===== src/rtl/job_dispatcher_if.sv =====
// Request and controller handshake bundle for job_dispatcher.
// The master side is the request source plus controller. The slave side is the dispatcher.
interface job_dispatcher_if #(
  parameter int DEPTH = 4,
  parameter int ID_W  = 4,
  parameter int CNT_W = 8
);
  localparam int LW = $clog2(DEPTH) + 1;

  logic            req_valid;
  logic [ID_W-1:0] req_id;
  logic            req_ready;
  logic            start;
  logic            done;
  logic [ID_W-1:0] job_id;
  logic            busy;
  logic [LW-1:0]   fifo_level;
  logic [CNT_W-1:0] job_count;
  logic            timeout_err;

  modport master (
    output req_valid, req_id, done,
    input  req_ready, start, job_id, busy, fifo_level, job_count, timeout_err
  );

  modport slave (
    input  req_valid, req_id, done,
    output req_ready, start, job_id, busy, fifo_level, job_count, timeout_err
  );
endinterface


===== src/rtl/job_dispatcher.sv =====
// Job FIFO plus issue FSM. Each job gets one start pulse, and the next job waits for done.
// Optional watchdog: define DISPATCH_TIMEOUT_EN to abandon jobs after TIMEOUT_CYC cycles in S_WAIT.
module job_dispatcher #(
  parameter int DEPTH       = 4,
  parameter int ID_W        = 4,
  parameter int CNT_W       = 8,
  parameter int TIMEOUT_CYC = 16
) (
  input  logic           clk,
  input  logic           reset,
  job_dispatcher_if.slave bus
);
  localparam int AW = $clog2(DEPTH);
  localparam int LW = AW + 1;

  generate
    if (DEPTH < 2 || (DEPTH & (DEPTH - 1)) != 0 || TIMEOUT_CYC < 1) begin : g_bad_param
      $error("job_dispatcher: DEPTH must be a power of two >= 2, TIMEOUT_CYC >= 1");
    end
  endgenerate

  typedef enum logic [1:0] {S_IDLE, S_ISSUE, S_WAIT} state_e;

  state_e           state_q, state_d;
  logic [ID_W-1:0]  mem_q [DEPTH];
  logic [AW-1:0]    wr_ptr_q, rd_ptr_q;
  logic [LW-1:0]    level_q;
  logic [ID_W-1:0]  id_q, id_d;
  logic [CNT_W-1:0] cnt_q, cnt_d;
  logic             full, empty, push, pop, expire, terr;

  assign full  = (level_q == LW'(DEPTH));
  assign empty = (level_q == '0);
  assign push  = bus.req_valid && !full;

  // FIFO storage has no reset. The pointers and level alone define which entries are valid.
  always_ff @(posedge clk) begin
    if (push) mem_q[wr_ptr_q] <= bus.req_id;
  end

  always_ff @(posedge clk or posedge reset) begin
    if (reset) begin
      wr_ptr_q <= '0;
      rd_ptr_q <= '0;
      level_q  <= '0;
    end else begin
      if (push) wr_ptr_q <= wr_ptr_q + 1'b1;
      if (pop)  rd_ptr_q <= rd_ptr_q + 1'b1;
      case ({push, pop})
        2'b10:   level_q <= level_q + 1'b1;
        2'b01:   level_q <= level_q - 1'b1;
        default: level_q <= level_q;
      endcase
    end
  end

`ifdef DISPATCH_TIMEOUT_EN
  localparam int TW = $clog2(TIMEOUT_CYC + 1);
  logic [TW-1:0] tmo_cnt_q;
  logic          terr_q;

  // A done that arrives in the expiry cycle wins, so expiry requires !done.
  assign expire = (state_q == S_WAIT) && !bus.done && (tmo_cnt_q == TW'(TIMEOUT_CYC - 1));
  assign terr   = terr_q;

  always_ff @(posedge clk or posedge reset) begin
    if (reset) begin
      tmo_cnt_q <= '0;
      terr_q    <= 1'b0;
    end else begin
      if (state_q != S_WAIT) tmo_cnt_q <= '0;
      else if (!expire)      tmo_cnt_q <= tmo_cnt_q + 1'b1;
      if (expire) terr_q <= 1'b1;
    end
  end
`else
  assign expire = 1'b0;
  assign terr   = 1'b0;
`endif

  always_ff @(posedge clk or posedge reset) begin
    if (reset) begin
      state_q <= S_IDLE;
      id_q    <= '0;
      cnt_q   <= '0;
    end else begin
      state_q <= state_d;
      id_q    <= id_d;
      cnt_q   <= cnt_d;
    end
  end

  always_comb begin
    state_d = state_q;
    id_d    = id_q;
    cnt_d   = cnt_q;
    pop     = 1'b0;
    case (state_q)
      S_IDLE: begin
        if (!empty) begin
          pop     = 1'b1;
          id_d    = mem_q[rd_ptr_q];
          state_d = S_ISSUE;
        end
      end
      S_ISSUE: state_d = S_WAIT;
      S_WAIT: begin
        if (bus.done || expire) begin
          if (bus.done) cnt_d = cnt_q + 1'b1;
          if (!empty) begin
            pop     = 1'b1;
            id_d    = mem_q[rd_ptr_q];
            state_d = S_ISSUE;
          end else begin
            state_d = S_IDLE;
          end
        end
      end
      default: state_d = S_IDLE;
    endcase
  end

  assign bus.req_ready   = !full;
  assign bus.start       = (state_q == S_ISSUE);
  assign bus.busy        = (state_q != S_IDLE);
  assign bus.job_id      = id_q;
  assign bus.fifo_level  = level_q;
  assign bus.job_count   = cnt_q;
  assign bus.timeout_err = terr;
endmodule


===== src/flat_wrapper.sv =====
// flat-port wrapper written by rule: the top's interface ports become plain ports
module job_dispatcher_flat 
#(
  parameter int DEPTH       = 4,
  parameter int ID_W        = 4,
  parameter int CNT_W       = 8,
  parameter int TIMEOUT_CYC = 16
)
  (clk, reset, bus_req_valid, bus_req_id, bus_done, bus_req_ready, bus_start, bus_job_id, bus_busy, bus_fifo_level, bus_job_count, bus_timeout_err);
  job_dispatcher_if #(.DEPTH(DEPTH), .ID_W(ID_W), .CNT_W(CNT_W)) bus_i ();
  input  logic clk;
  input  logic reset;
  input wire logic [$bits(bus_i.req_valid)-1:0] bus_req_valid;
  input wire logic [$bits(bus_i.req_id)-1:0] bus_req_id;
  input wire logic [$bits(bus_i.done)-1:0] bus_done;
  output wire logic [$bits(bus_i.req_ready)-1:0] bus_req_ready;
  output wire logic [$bits(bus_i.start)-1:0] bus_start;
  output wire logic [$bits(bus_i.job_id)-1:0] bus_job_id;
  output wire logic [$bits(bus_i.busy)-1:0] bus_busy;
  output wire logic [$bits(bus_i.fifo_level)-1:0] bus_fifo_level;
  output wire logic [$bits(bus_i.job_count)-1:0] bus_job_count;
  output wire logic [$bits(bus_i.timeout_err)-1:0] bus_timeout_err;
  assign bus_i.req_valid = bus_req_valid;
  assign bus_i.req_id = bus_req_id;
  assign bus_i.done = bus_done;
  assign bus_req_ready = bus_i.req_ready;
  assign bus_start = bus_i.start;
  assign bus_job_id = bus_i.job_id;
  assign bus_busy = bus_i.busy;
  assign bus_fifo_level = bus_i.fifo_level;
  assign bus_job_count = bus_i.job_count;
  assign bus_timeout_err = bus_i.timeout_err;
  job_dispatcher #(.DEPTH(DEPTH), .ID_W(ID_W), .CNT_W(CNT_W), .TIMEOUT_CYC(TIMEOUT_CYC)) u_core (.clk(clk), .reset(reset), .bus(bus_i));
endmodule

===== config.mk =====
export PLATFORM = ihp-sg13g2
export DESIGN_NAME = job_dispatcher_flat
export DESIGN_NICKNAME = d
export VERILOG_FILES = /design/src/rtl/job_dispatcher_if.sv /design/src/rtl/job_dispatcher.sv /design/src/flat_wrapper.sv
export SDC_FILE = /design/constraint.sdc
export NUM_CORES = 1
export LEC_CHECK = 0
export ABC_AREA = 1
export BUFFER_PORTS_ARGS = -buffer_cell sg13g2_buf_2
export CORE_MARGIN = 20
export CORE_UTILIZATION = 30
export CTS_CLUSTER_DIAMETER = 40
export DETAILED_ROUTE_END_ITERATION = 8
export PLACE_DENSITY = 0.5
export SKIP_CTS_REPAIR_TIMING = 1
export SLEW_MARGIN = 20
export SYNTH_ARGS = -nofsm -noshare
export SYNTH_HDL_FRONTEND = slang
export SYNTH_SLANG_ARGS = --single-unit

===== constraint.sdc =====
create_clock -name clk -period 1.05 [get_ports clk]
set_input_delay 0.105 -clock clk [delete_from_list [all_inputs] [get_ports clk]]
set_output_delay 0.105 -clock clk [all_outputs]
set_load 0.02 [all_outputs]

==> results_dict.tcl, run 1 <==
set metrics [dict create \
    status "finished clean" \
    drc 0 \
    layout-drive-gt1-share_pct 20.7 \
    finalCriticalPeriod_ps 971 \
    core_area_um2 9950 \
    synthCells 191 \
    cp-start-kind "flop" \
    dp_slack_ps 59.9 \
    io_buffer_count 25 \
    p_sw_w 0.00153 \
    vias_per_cell 5.10 \
    dp_hpwl_um 3790 \
    grt_max_degree 9 \
    crit_arrival_ps 1080 \
    crit_type "reg2reg" \
    final_cell_mix "37 x dfrbpq_1, 35 x nand2_1, 34 x o21ai_1" \
    register_area_um2 1810 \
    drv_slew 0 \
    fillerInstances 669 \
    ys_warn_count 1 \
    dieHeight_um 142 \
    rows 26 \
    start_util_pct 31.2 \
    slew-limit-headroom_pct 92.9 \
    die_w_um 142 \
    clock-sinks 37 \
    worstMarginPinSlew_ps 179 \
    n_antenna_cell 0 \
    endpoint_kind "flop" \
    sw_frac_of_total_pct 29.1 \
    area_growth_pct 18.5 \
    grt.overflow.total 0 \
    synth_cell_types 22 \
    final_common_cell "dfrbpq_1" \
    p_leak_nw 401 \
    comb_power_share_pct 29.4 \
    hold_violations 0 \
    final_nets 258 \
    hold_class "in2reg" \
    fp.dieArea_um2 20100 \
    cts_made_buffers 9 \
    avgSynthCellArea_um2 16.3 \
    antenna_found_initial 0 \
    grt_pass1_vias 1336 \
    root_buffer "buf_4" \
    h-tree-depth 3 \
    n_tap_cell 0 \
    syn_area_um2 3100 \
    fin_crit_sh_pct 92.5 \
    fmax_mhz 1030 \
    gp_congestion 0.473 \
    wirelength_um 5110 \
    cp_common_cell "nand2_1" \
    p_int_w 0.00373 \
    maxCapViolations 0 \
    crit_path_top_delay_cell "dfrbpq_1" \
    dr.first_iter.drc_count 43 \
    worst_slack_ps 78.6 \
    pwr-share-clk_pct 12.5 \
    wl_per_cell_um 20.3 \
    ant_nets 0 \
    slowest_delay_ps 230 \
    power_density_nw_per_um2 1430 \
    drv_fanout 0 \
    power_w 0.00526 \
    cp.required_ps 1160 \
    firstDrtPassIters 3 \
    grt_pass1_wl_um 8030 \
    grt_util_all_layers_pct 3.79 \
    cts_tree "done" \
    clk_pin_slew_ps 40 \
    worstPathCellList "nor2_2 -> buf_1 -> nand2_1 -> nand2_1 -> nand3_1 -> nand2_1 -> xnor2_1" \
    crit_fanout 5 \
    ioPinCount 27 \
    pwr-share-seq_pct 58.1 \
    setup_viol 0 \
    ys_seq_elements 37 \
    skew_ps 3.03 \
    route.vias.total 1280 \
    multiInputGateArea_um2 1090 \
    yosysSeqAreaShare_pct 58.4 \
    clkLatencyLatePin_ps 230 \
    ir_drop_uv 6860 \
    cts_buffer_depth 2 \
]
-- critical path: cells and delay by family (launching register included) --
family	cells	cell delay (ps)
simple gates	5	410
buf+inv	1	130
flops	1	230
xor+xnor	1	80
-- metal layers --
layer   global-route usage (%)  wire length [um]  up-vias
Metal1                       -                 -      738
Metal2                    9.07              2710      540
Metal3                    6.38              2390        2
Metal4                       0                 4        0
Metal5                       0                 0        -
-- registers in the layout, indices dropped and copies added (netlist names) --
name	flops
u_core.state_q	2
u_core.bus.job_count	8
u_core.mem_q	16
u_core.bus.job_id	4
u_core.bus.fifo_level	3
u_core.rd_ptr_q	2
u_core.wr_ptr_q	2
-- kinds of logic after synthesis --
family	count (synthesis)	share of synthesized area (%)
simple gates	65	16.8
compound gates	44	12.9
flops	37	58.4
buf+inv	33	6.84
xor+xnor	10	4.68
other cells	2	0.468
-- cells in the mapped netlist (all sizes together) --
master | n | area [um2]
nor3 | 3 | 34.5
nand3 | 8 | 72.6
tielo | 1 | 7.26
tiehi | 1 | 7.26
and2 | 1 | 9.07
inv | 26 | 152
xnor2 | 7 | 102
nor2b | 2 | 21.8
nor2 | 11 | 83.5
a21oi | 10 | 90.7
buf | 7 | 59.9
nand2 | 39 | 287
o21ai | 34 | 308
dfrbpq | 37 | 1810
nand3b | 1 | 12.7
xor2 | 3 | 43.5
-- power groups by stage --
stage	clock [W]	combinational, W	sequential [W]
after floorplan	0	0.000931	0.00315
after global placement	0	0.00156	0.00307
after detailed placement	0	0.00156	0.00308
after CTS	0.000681	0.00157	0.00306
after global routing	0.000736	0.00177	0.00311
final	0.000654	0.00155	0.00305
-- through the flow --
stage | utilization (%) | hold slack [ps] | instance area [um2] | TNS [ps] | cells
floorplan | - | 253 | 3210 | 0 | 206
global placement | 35.2 | 279 | 3510 | 0 | 239
detailed placement | 35.2 | 282 | 3510 | 0 | 239
CTS | 36.7 | 94.0 | 3650 | 0 | 251
global route | 37.0 | 99.3 | 3680 | -6.92 | 251
finish | 37.0 | 104 | 3680 | 0 | 251
-- area by class of cell --
cell class | count | area share [%]
Clock buffer | 9 | 3.55
Clock inverter | 3 | 0.444
Inverter | 26 | 4.14
Multi-Input combinational cell | 119 | 29.7
Sequential cell | 37 | 49.3
Tie cell | 17 | 3.35
Timing Repair Buffer | 40 | 9.57
-- worst paths after layout --
kind | start | end | slack [ps] | cells after the start
worst min register to register | u_core.mem_q[2][3]$_DFFE_PP_ | u_core.mem_q[2][3]$_DFFE_PP_ | 290 | 2
min in group asynchronous | reset | u_core.bus.job_id[2]$_DFFE_PP0P_ | 160 | 2
max in group asynchronous | reset | u_core.bus.job_id[1]$_DFFE_PP0P_ | 640 | 3
worst max register to register | u_core.bus.fifo_level[0]$_DFFE_PP0P_ | u_core.bus.fifo_level[2]$_DFFE_PP0P_ | 80 | 7
worst min-delay path | bus_req_valid | u_core.wr_ptr_q[0]$_DFFE_PP0P_ | 100 | 3
worst max-delay path | u_core.bus.fifo_level[0]$_DFFE_PP0P_ | u_core.bus.fifo_level[2]$_DFFE_PP0P_ | 80 | 7
No activity file was read; power rests on OpenSTA's default activity.
==> inputs of run 2 (changes only) <==
--- a/config.mk
+++ b/config.mk
@@ -12,6 +12,7 @@
 export CTS_CLUSTER_DIAMETER = 40
 export DETAILED_ROUTE_END_ITERATION = 8
 export PLACE_DENSITY = 0.5
+export SETUP_SLACK_MARGIN = 0.2
 export SKIP_CTS_REPAIR_TIMING = 1
 export SLEW_MARGIN = 20
 export SYNTH_ARGS = -nofsm -noshare
==> results_dict.tcl, run 2 (synthesis gave the netlist of run 1 again) <==
set metrics [dict create \
    status "finished clean" \
    path_buf_inv 2 \
    dr.first_iter.drc_count 65 \
    final_common_cell "o21ai_1" \
    n_tap_cell 0 \
    ioPinCount 27 \
    power_w 0.00562 \
    area_growth_pct 26.4 \
    crit_arrival_ps 1030 \
    clock-sinks 37 \
    regMostFlops "u_core.mem_q" \
    dp_cells 239 \
    timing.hold.ws_ps 110 \
    cp-start-kind "flop" \
    final_nets 276 \
    finalCriticalPeriod_ps 932 \
    power_density_nw_per_um2 1430 \
    reg2reg_from "u_core.state_q[1]$_DFFE_PP0P_" \
    crit_start "u_core.state_q[1]$_DFFE_PP0P_" \
    rsz0062_at_grt "yes" \
    io_buffer_count 25 \
    final_cell_mix "34 x o21ai_1, 29 x buf_2, 29 x dfrbpq_1" \
    root_buffer "buf_4" \
    path_delay_family "simple AND/OR/NAND/NOR gates" \
    fp.dieArea_um2 20100 \
    slew-limit-headroom_pct 92.2 \
    fmax_mhz 1070 \
    clkLatencyLatePin_ps 230 \
    grt_util_all_layers_pct 3.79 \
    antenna_found_initial 0 \
    crit_type "reg2reg" \
    gp_congestion 0.473 \
    dieHeight_um 142 \
    vias_per_cell 5.04 \
    hold_class "in2reg" \
    start_util_pct 31.2 \
    reg2reg_depth 7 \
    drv_slew 0 \
    crit_path_end "u_core.bus.fifo_level[1]$_DFFE_PP0P_" \
    worstPathCellList "buf_1 -> nand2_1 -> nand2_1 -> nor2_2 -> buf_2 -> a21oi_1 -> o21ai_1" \
    timing.rr.end "u_core.bus.fifo_level[1]$_DFFE_PP0P_" \
    setup_viol 0 \
    cp.depth 7 \
    rows 26 \
    route.vias.total 1375 \
    firstDrtPassIters 3 \
    layout-drive-gt1-share_pct 26.4 \
    cts_made_buffers 9 \
    worstMarginPinSlew_ps 197 \
    maxCapViolations 0 \
    ant_nets 0 \
    slowest_delay_ps 210 \
    fin_crit_sh_pct 88.8 \
    cp_common_cell "nand2_1" \
    dp_hpwl_um 3870 \
    drc 0 \
    rrSetupSlack_ps 120 \
    crit_fanout 4 \
    endpoint_kind "flop" \
    crit_path_top_delay_cell "dfrbpq_2" \
    cp.required_ps 1140 \
    wirelength_um 5450 \
    ir_drop_uv 6890 \
    largest_reg_flops 16 \
    n_antenna_cell 0 \
    die_w_um 142 \
    clk_pin_slew_ps 40 \
    grt_pass1_wl_um 8170 \
    skew_ps 3.85 \
    grt_max_degree 9 \
    stdcell_count 273 \
    cts_tree "done" \
    h-tree-depth 3 \
    grt_pass1_vias 1446 \
    core_area_um2 9950 \
    tns_ps 0 \
    cts_buffer_depth 2 \
    hold_violations 0 \
    wl_per_cell_um 20.0 \
    p_leak_nw 389 \
    drv_fanout 0 \
    grt.overflow.total 0 \
]
-- run 2: final cells by class --
class	instances	area [um2]
clock inverter	3	16.3
clock buffer	13	160
sequential	37	1830
tie	17	123
timing repair buffer	58	519
fill	661	6030
multi-input combinational	119	1130
inverter	26	152
-- run 2: worst min path at each step --
stage,from,to,slack (ps),cells past startpoint
after global routing,bus_req_id[1],u_core.mem_q[1][1]$_DFFE_PP_,100,3
final,bus_req_id[0],u_core.mem_q[1][0]$_DFFE_PP_,110,3
after floorplan,bus_req_valid,u_core.wr_ptr_q[0]$_DFFE_PP0P_,240,2
after global placement,u_core.mem_q[2][2]$_DFFE_PP_,u_core.mem_q[2][2]$_DFFE_PP_,280,2
after detailed placement,u_core.bus.job_count[2]$_DFFE_PP0P_,u_core.bus.job_count[2]$_DFFE_PP0P_,280,1
after CTS,bus_req_valid,u_core.wr_ptr_q[0]$_DFFE_PP0P_,90,3
-- run 2: metrics by stage --
stage / cell area (um2) / utilization [%] / setup WS (ps)
floorplan: 3240 / - / 182
global placement: 3530 / 35.4 / 78.5
detailed placement: 3530 / 35.4 / 71.3
CTS: 3700 / 37.2 / 56.9
global route: 3920 / 39.4 / 56.1
finish: 3920 / 39.4 / 118
-- run 2: power breakdown --
group	switching, W	internal, W
logic	0.00103	0.000786
clock network	0.000351	0.000365
registers	0.000276	0.00281
-- run 2: metal layers --
metal	GRT usage [%]	routed length [um]	part of all wire, %	vias to the layer above
Metal4	0	36	0.66	0
Metal5	0	0	0	-
Metal1	-	-	-	776
Metal2	8.53	2830	52	592
Metal3	6.79	2590	47	7
-- run 2: tightest hold or removal path: stages --
cell and delay [ps]:
buf_2 60, inv_1 70, o21ai_1 70
==> inputs of run 3 (changes only) <==
--- a/config.mk
+++ b/config.mk
@@ -7,7 +7,6 @@
 export LEC_CHECK = 0
 export ABC_AREA = 1
 export BUFFER_PORTS_ARGS = -buffer_cell sg13g2_buf_2
-export CORE_MARGIN = 20
 export CORE_UTILIZATION = 30
 export CTS_CLUSTER_DIAMETER = 40
 export DETAILED_ROUTE_END_ITERATION = 8
==> constraint.sdc (replaced) <==
create_clock -name clk -period 1 [get_ports clk]
set_input_delay 0.1 -clock clk [delete_from_list [all_inputs] [get_ports clk]]
set_output_delay 0.1 -clock clk [all_outputs]
set_load 0.02 [all_outputs]
==> results_dict.tcl, run 3 (synthesis gave the netlist of run 1 again) <==
set metrics [dict create \
    final_nets 271 \
    core_area_um2 9950 \
    wl_per_cell_um 19.2 \
    cp-start-kind "flop" \
    path_buf_inv 1 \
    hold_class "in2reg" \
    final_cell_mix "34 x o21ai_1, 30 x buf_2, 29 x dfrbpq_1" \
    area_growth_pct 26.6 \
    cts_buffer_depth 2 \
    metal3WireLength_um 2440 \
    root_buffer "buf_4" \
    clock-sinks 37 \
    finalCriticalPeriod_ps 895 \
    worstMarginPinSlew_ps 186 \
    crit_type "reg2reg" \
    n_antenna_cell 0 \
    cp_common_cell "nand2_1" \
    dp_hpwl_um 3740 \
    drc 0 \
    cts_made_buffers 9 \
    grt_util_all_layers_pct 3.95 \
    layout-drive-gt1-share_pct 28.7 \
    slew-limit-headroom_pct 92.6 \
    rows 26 \
    fin_crit_sh_pct 89.5 \
    n_tap_cell 0 \
    slowest_delay_ps 210 \
    route.vias.total 1378 \
    drv_slew 0 \
    start_util_pct 31.2 \
    grt_max_degree 9 \
    utilization_pct 39.5 \
    largest_reg_flops 16 \
    regMostFlops "u_core.mem_q" \
    final_common_cell "o21ai_1" \
    maxCapViolations 0 \
    die_w_um 137 \
    power_density_nw_per_um2 1500 \
    hold_violations 0 \
    ioPinCount 27 \
    p_leak_nw 393 \
    drv_fanout 0 \
    grt_util_metal2_pct 9.48 \
    firstDrtPassIters 4 \
    skew_ps 8.28 \
    io_buffer_count 25 \
    dr.first_iter.drc_count 48 \
    dieHeight_um 137 \
    route.metal4.wl_um 35 \
    ir_drop_uv 5750 \
    vias_per_cell 5.14 \
    setup_viol 0 \
    wirelength_um 5140 \
    ant_nets 0 \
    path_delay_family "simple AND/OR/NAND/NOR gates" \
    fmax_mhz 1120 \
    fp.dieArea_um2 18700 \
    status "finished clean" \
    worstPathCellList "inv_4 -> nor3_2 -> nand3_1 -> nor2b_2 -> nand2_2 -> nand2_1 -> nand2_1" \
    antenna_found_initial 0 \
    tns_ps 0 \
    crit_path_top_delay_cell "dfrbpq_2" \
    clk_pin_slew_ps 50 \
    gp_congestion 0.455 \
    grt_pass1_vias 1383 \
    crit_arrival_ps 1010 \
    metal3_usage_pct 6.62 \
    cts_tree "done" \
    crit_fanout 5 \
    h-tree-depth 3 \
    clkLatencyLatePin_ps 230 \
    grt_busiest_layer "Metal2" \
    rsz0062_at_grt "yes" \
    drt-metal2-wl_um 2660 \
    endpoint_kind "flop" \
    fillerInstances 647 \
    grt_pass1_wl_um 7960 \
    metal4_usage_pct 0 \
    cp.required_ps 1110 \
    grt.overflow.total 0 \
]
-- run 3: final timing paths --
kind / start / end / slack [ps] / cells after the start
worst max-delay path: u_core.state_q[1]$_DFFE_PP0P_ / u_core.bus.job_count[7]$_DFFE_PP0P_ / 110 / 7
worst min-delay path: bus_req_valid / u_core.wr_ptr_q[0]$_DFFE_PP0P_ / 100 / 3
worst max register to register: u_core.state_q[1]$_DFFE_PP0P_ / u_core.bus.job_count[7]$_DFFE_PP0P_ / 110 / 7
worst min register to register: u_core.bus.job_count[2]$_DFFE_PP0P_ / u_core.bus.job_count[2]$_DFFE_PP0P_ / 290 / 1
max in group asynchronous: reset / u_core.bus.fifo_level[1]$_DFFE_PP0P_ / 560 / 3
min in group asynchronous: reset / u_core.bus.job_id[1]$_DFFE_PP0P_ / 220 / 2
-- run 3: final cells by class --
| cell class | instances | area [um2] | area share, % |
|---|---|---|---|
| clock buffers | 13 | 160 | 4.06 |
| tie cells | 17 | 123 | 3.14 |
| repair buffers | 53 | 517 | 13.2 |
| multi-input cells | 119 | 1130 | 28.7 |
| clock inverters | 3 | 16.3 | 0.416 |
| flip-flops and latches | 37 | 1830 | 46.5 |
| inverters | 26 | 158 | 4.02 |
-- run 3: worst min-delay path: stages --
cell and delay, ps:
buf_2 70, nand2_2 70, xnor2_1 60
-- run 3: through the flow --
step	instances	cell area (um2)	hold slack (ps)	worst slack, ps	power [W]
after floorplan	206	3270	236	132	0.00437
after global placement	236	3560	275	94.2	0.00493
final	268	3930	99.3	105	0.00590
after global routing	268	3930	97.9	22.3	0.00629
after CTS	252	3740	93.7	76.3	0.00570
after detailed placement	236	3560	279	86.1	0.00495
-- run 3: per-layer routing --
| layer | vias up | share of wire [%] |
|---|---|---|
| Metal1 | 770 | - |
| Metal2 | 603 | 52 |
| Metal3 | 5 | 47 |
| Metal4 | 0 | 0.68 |
| Metal5 | - | 0 |
-- run 3: report_power, final --
group          switching (W)  internal (W)
clock network       0.000360      0.000384
logic                0.00106      0.000860
registers           0.000283       0.00295
total                0.00170       0.00420
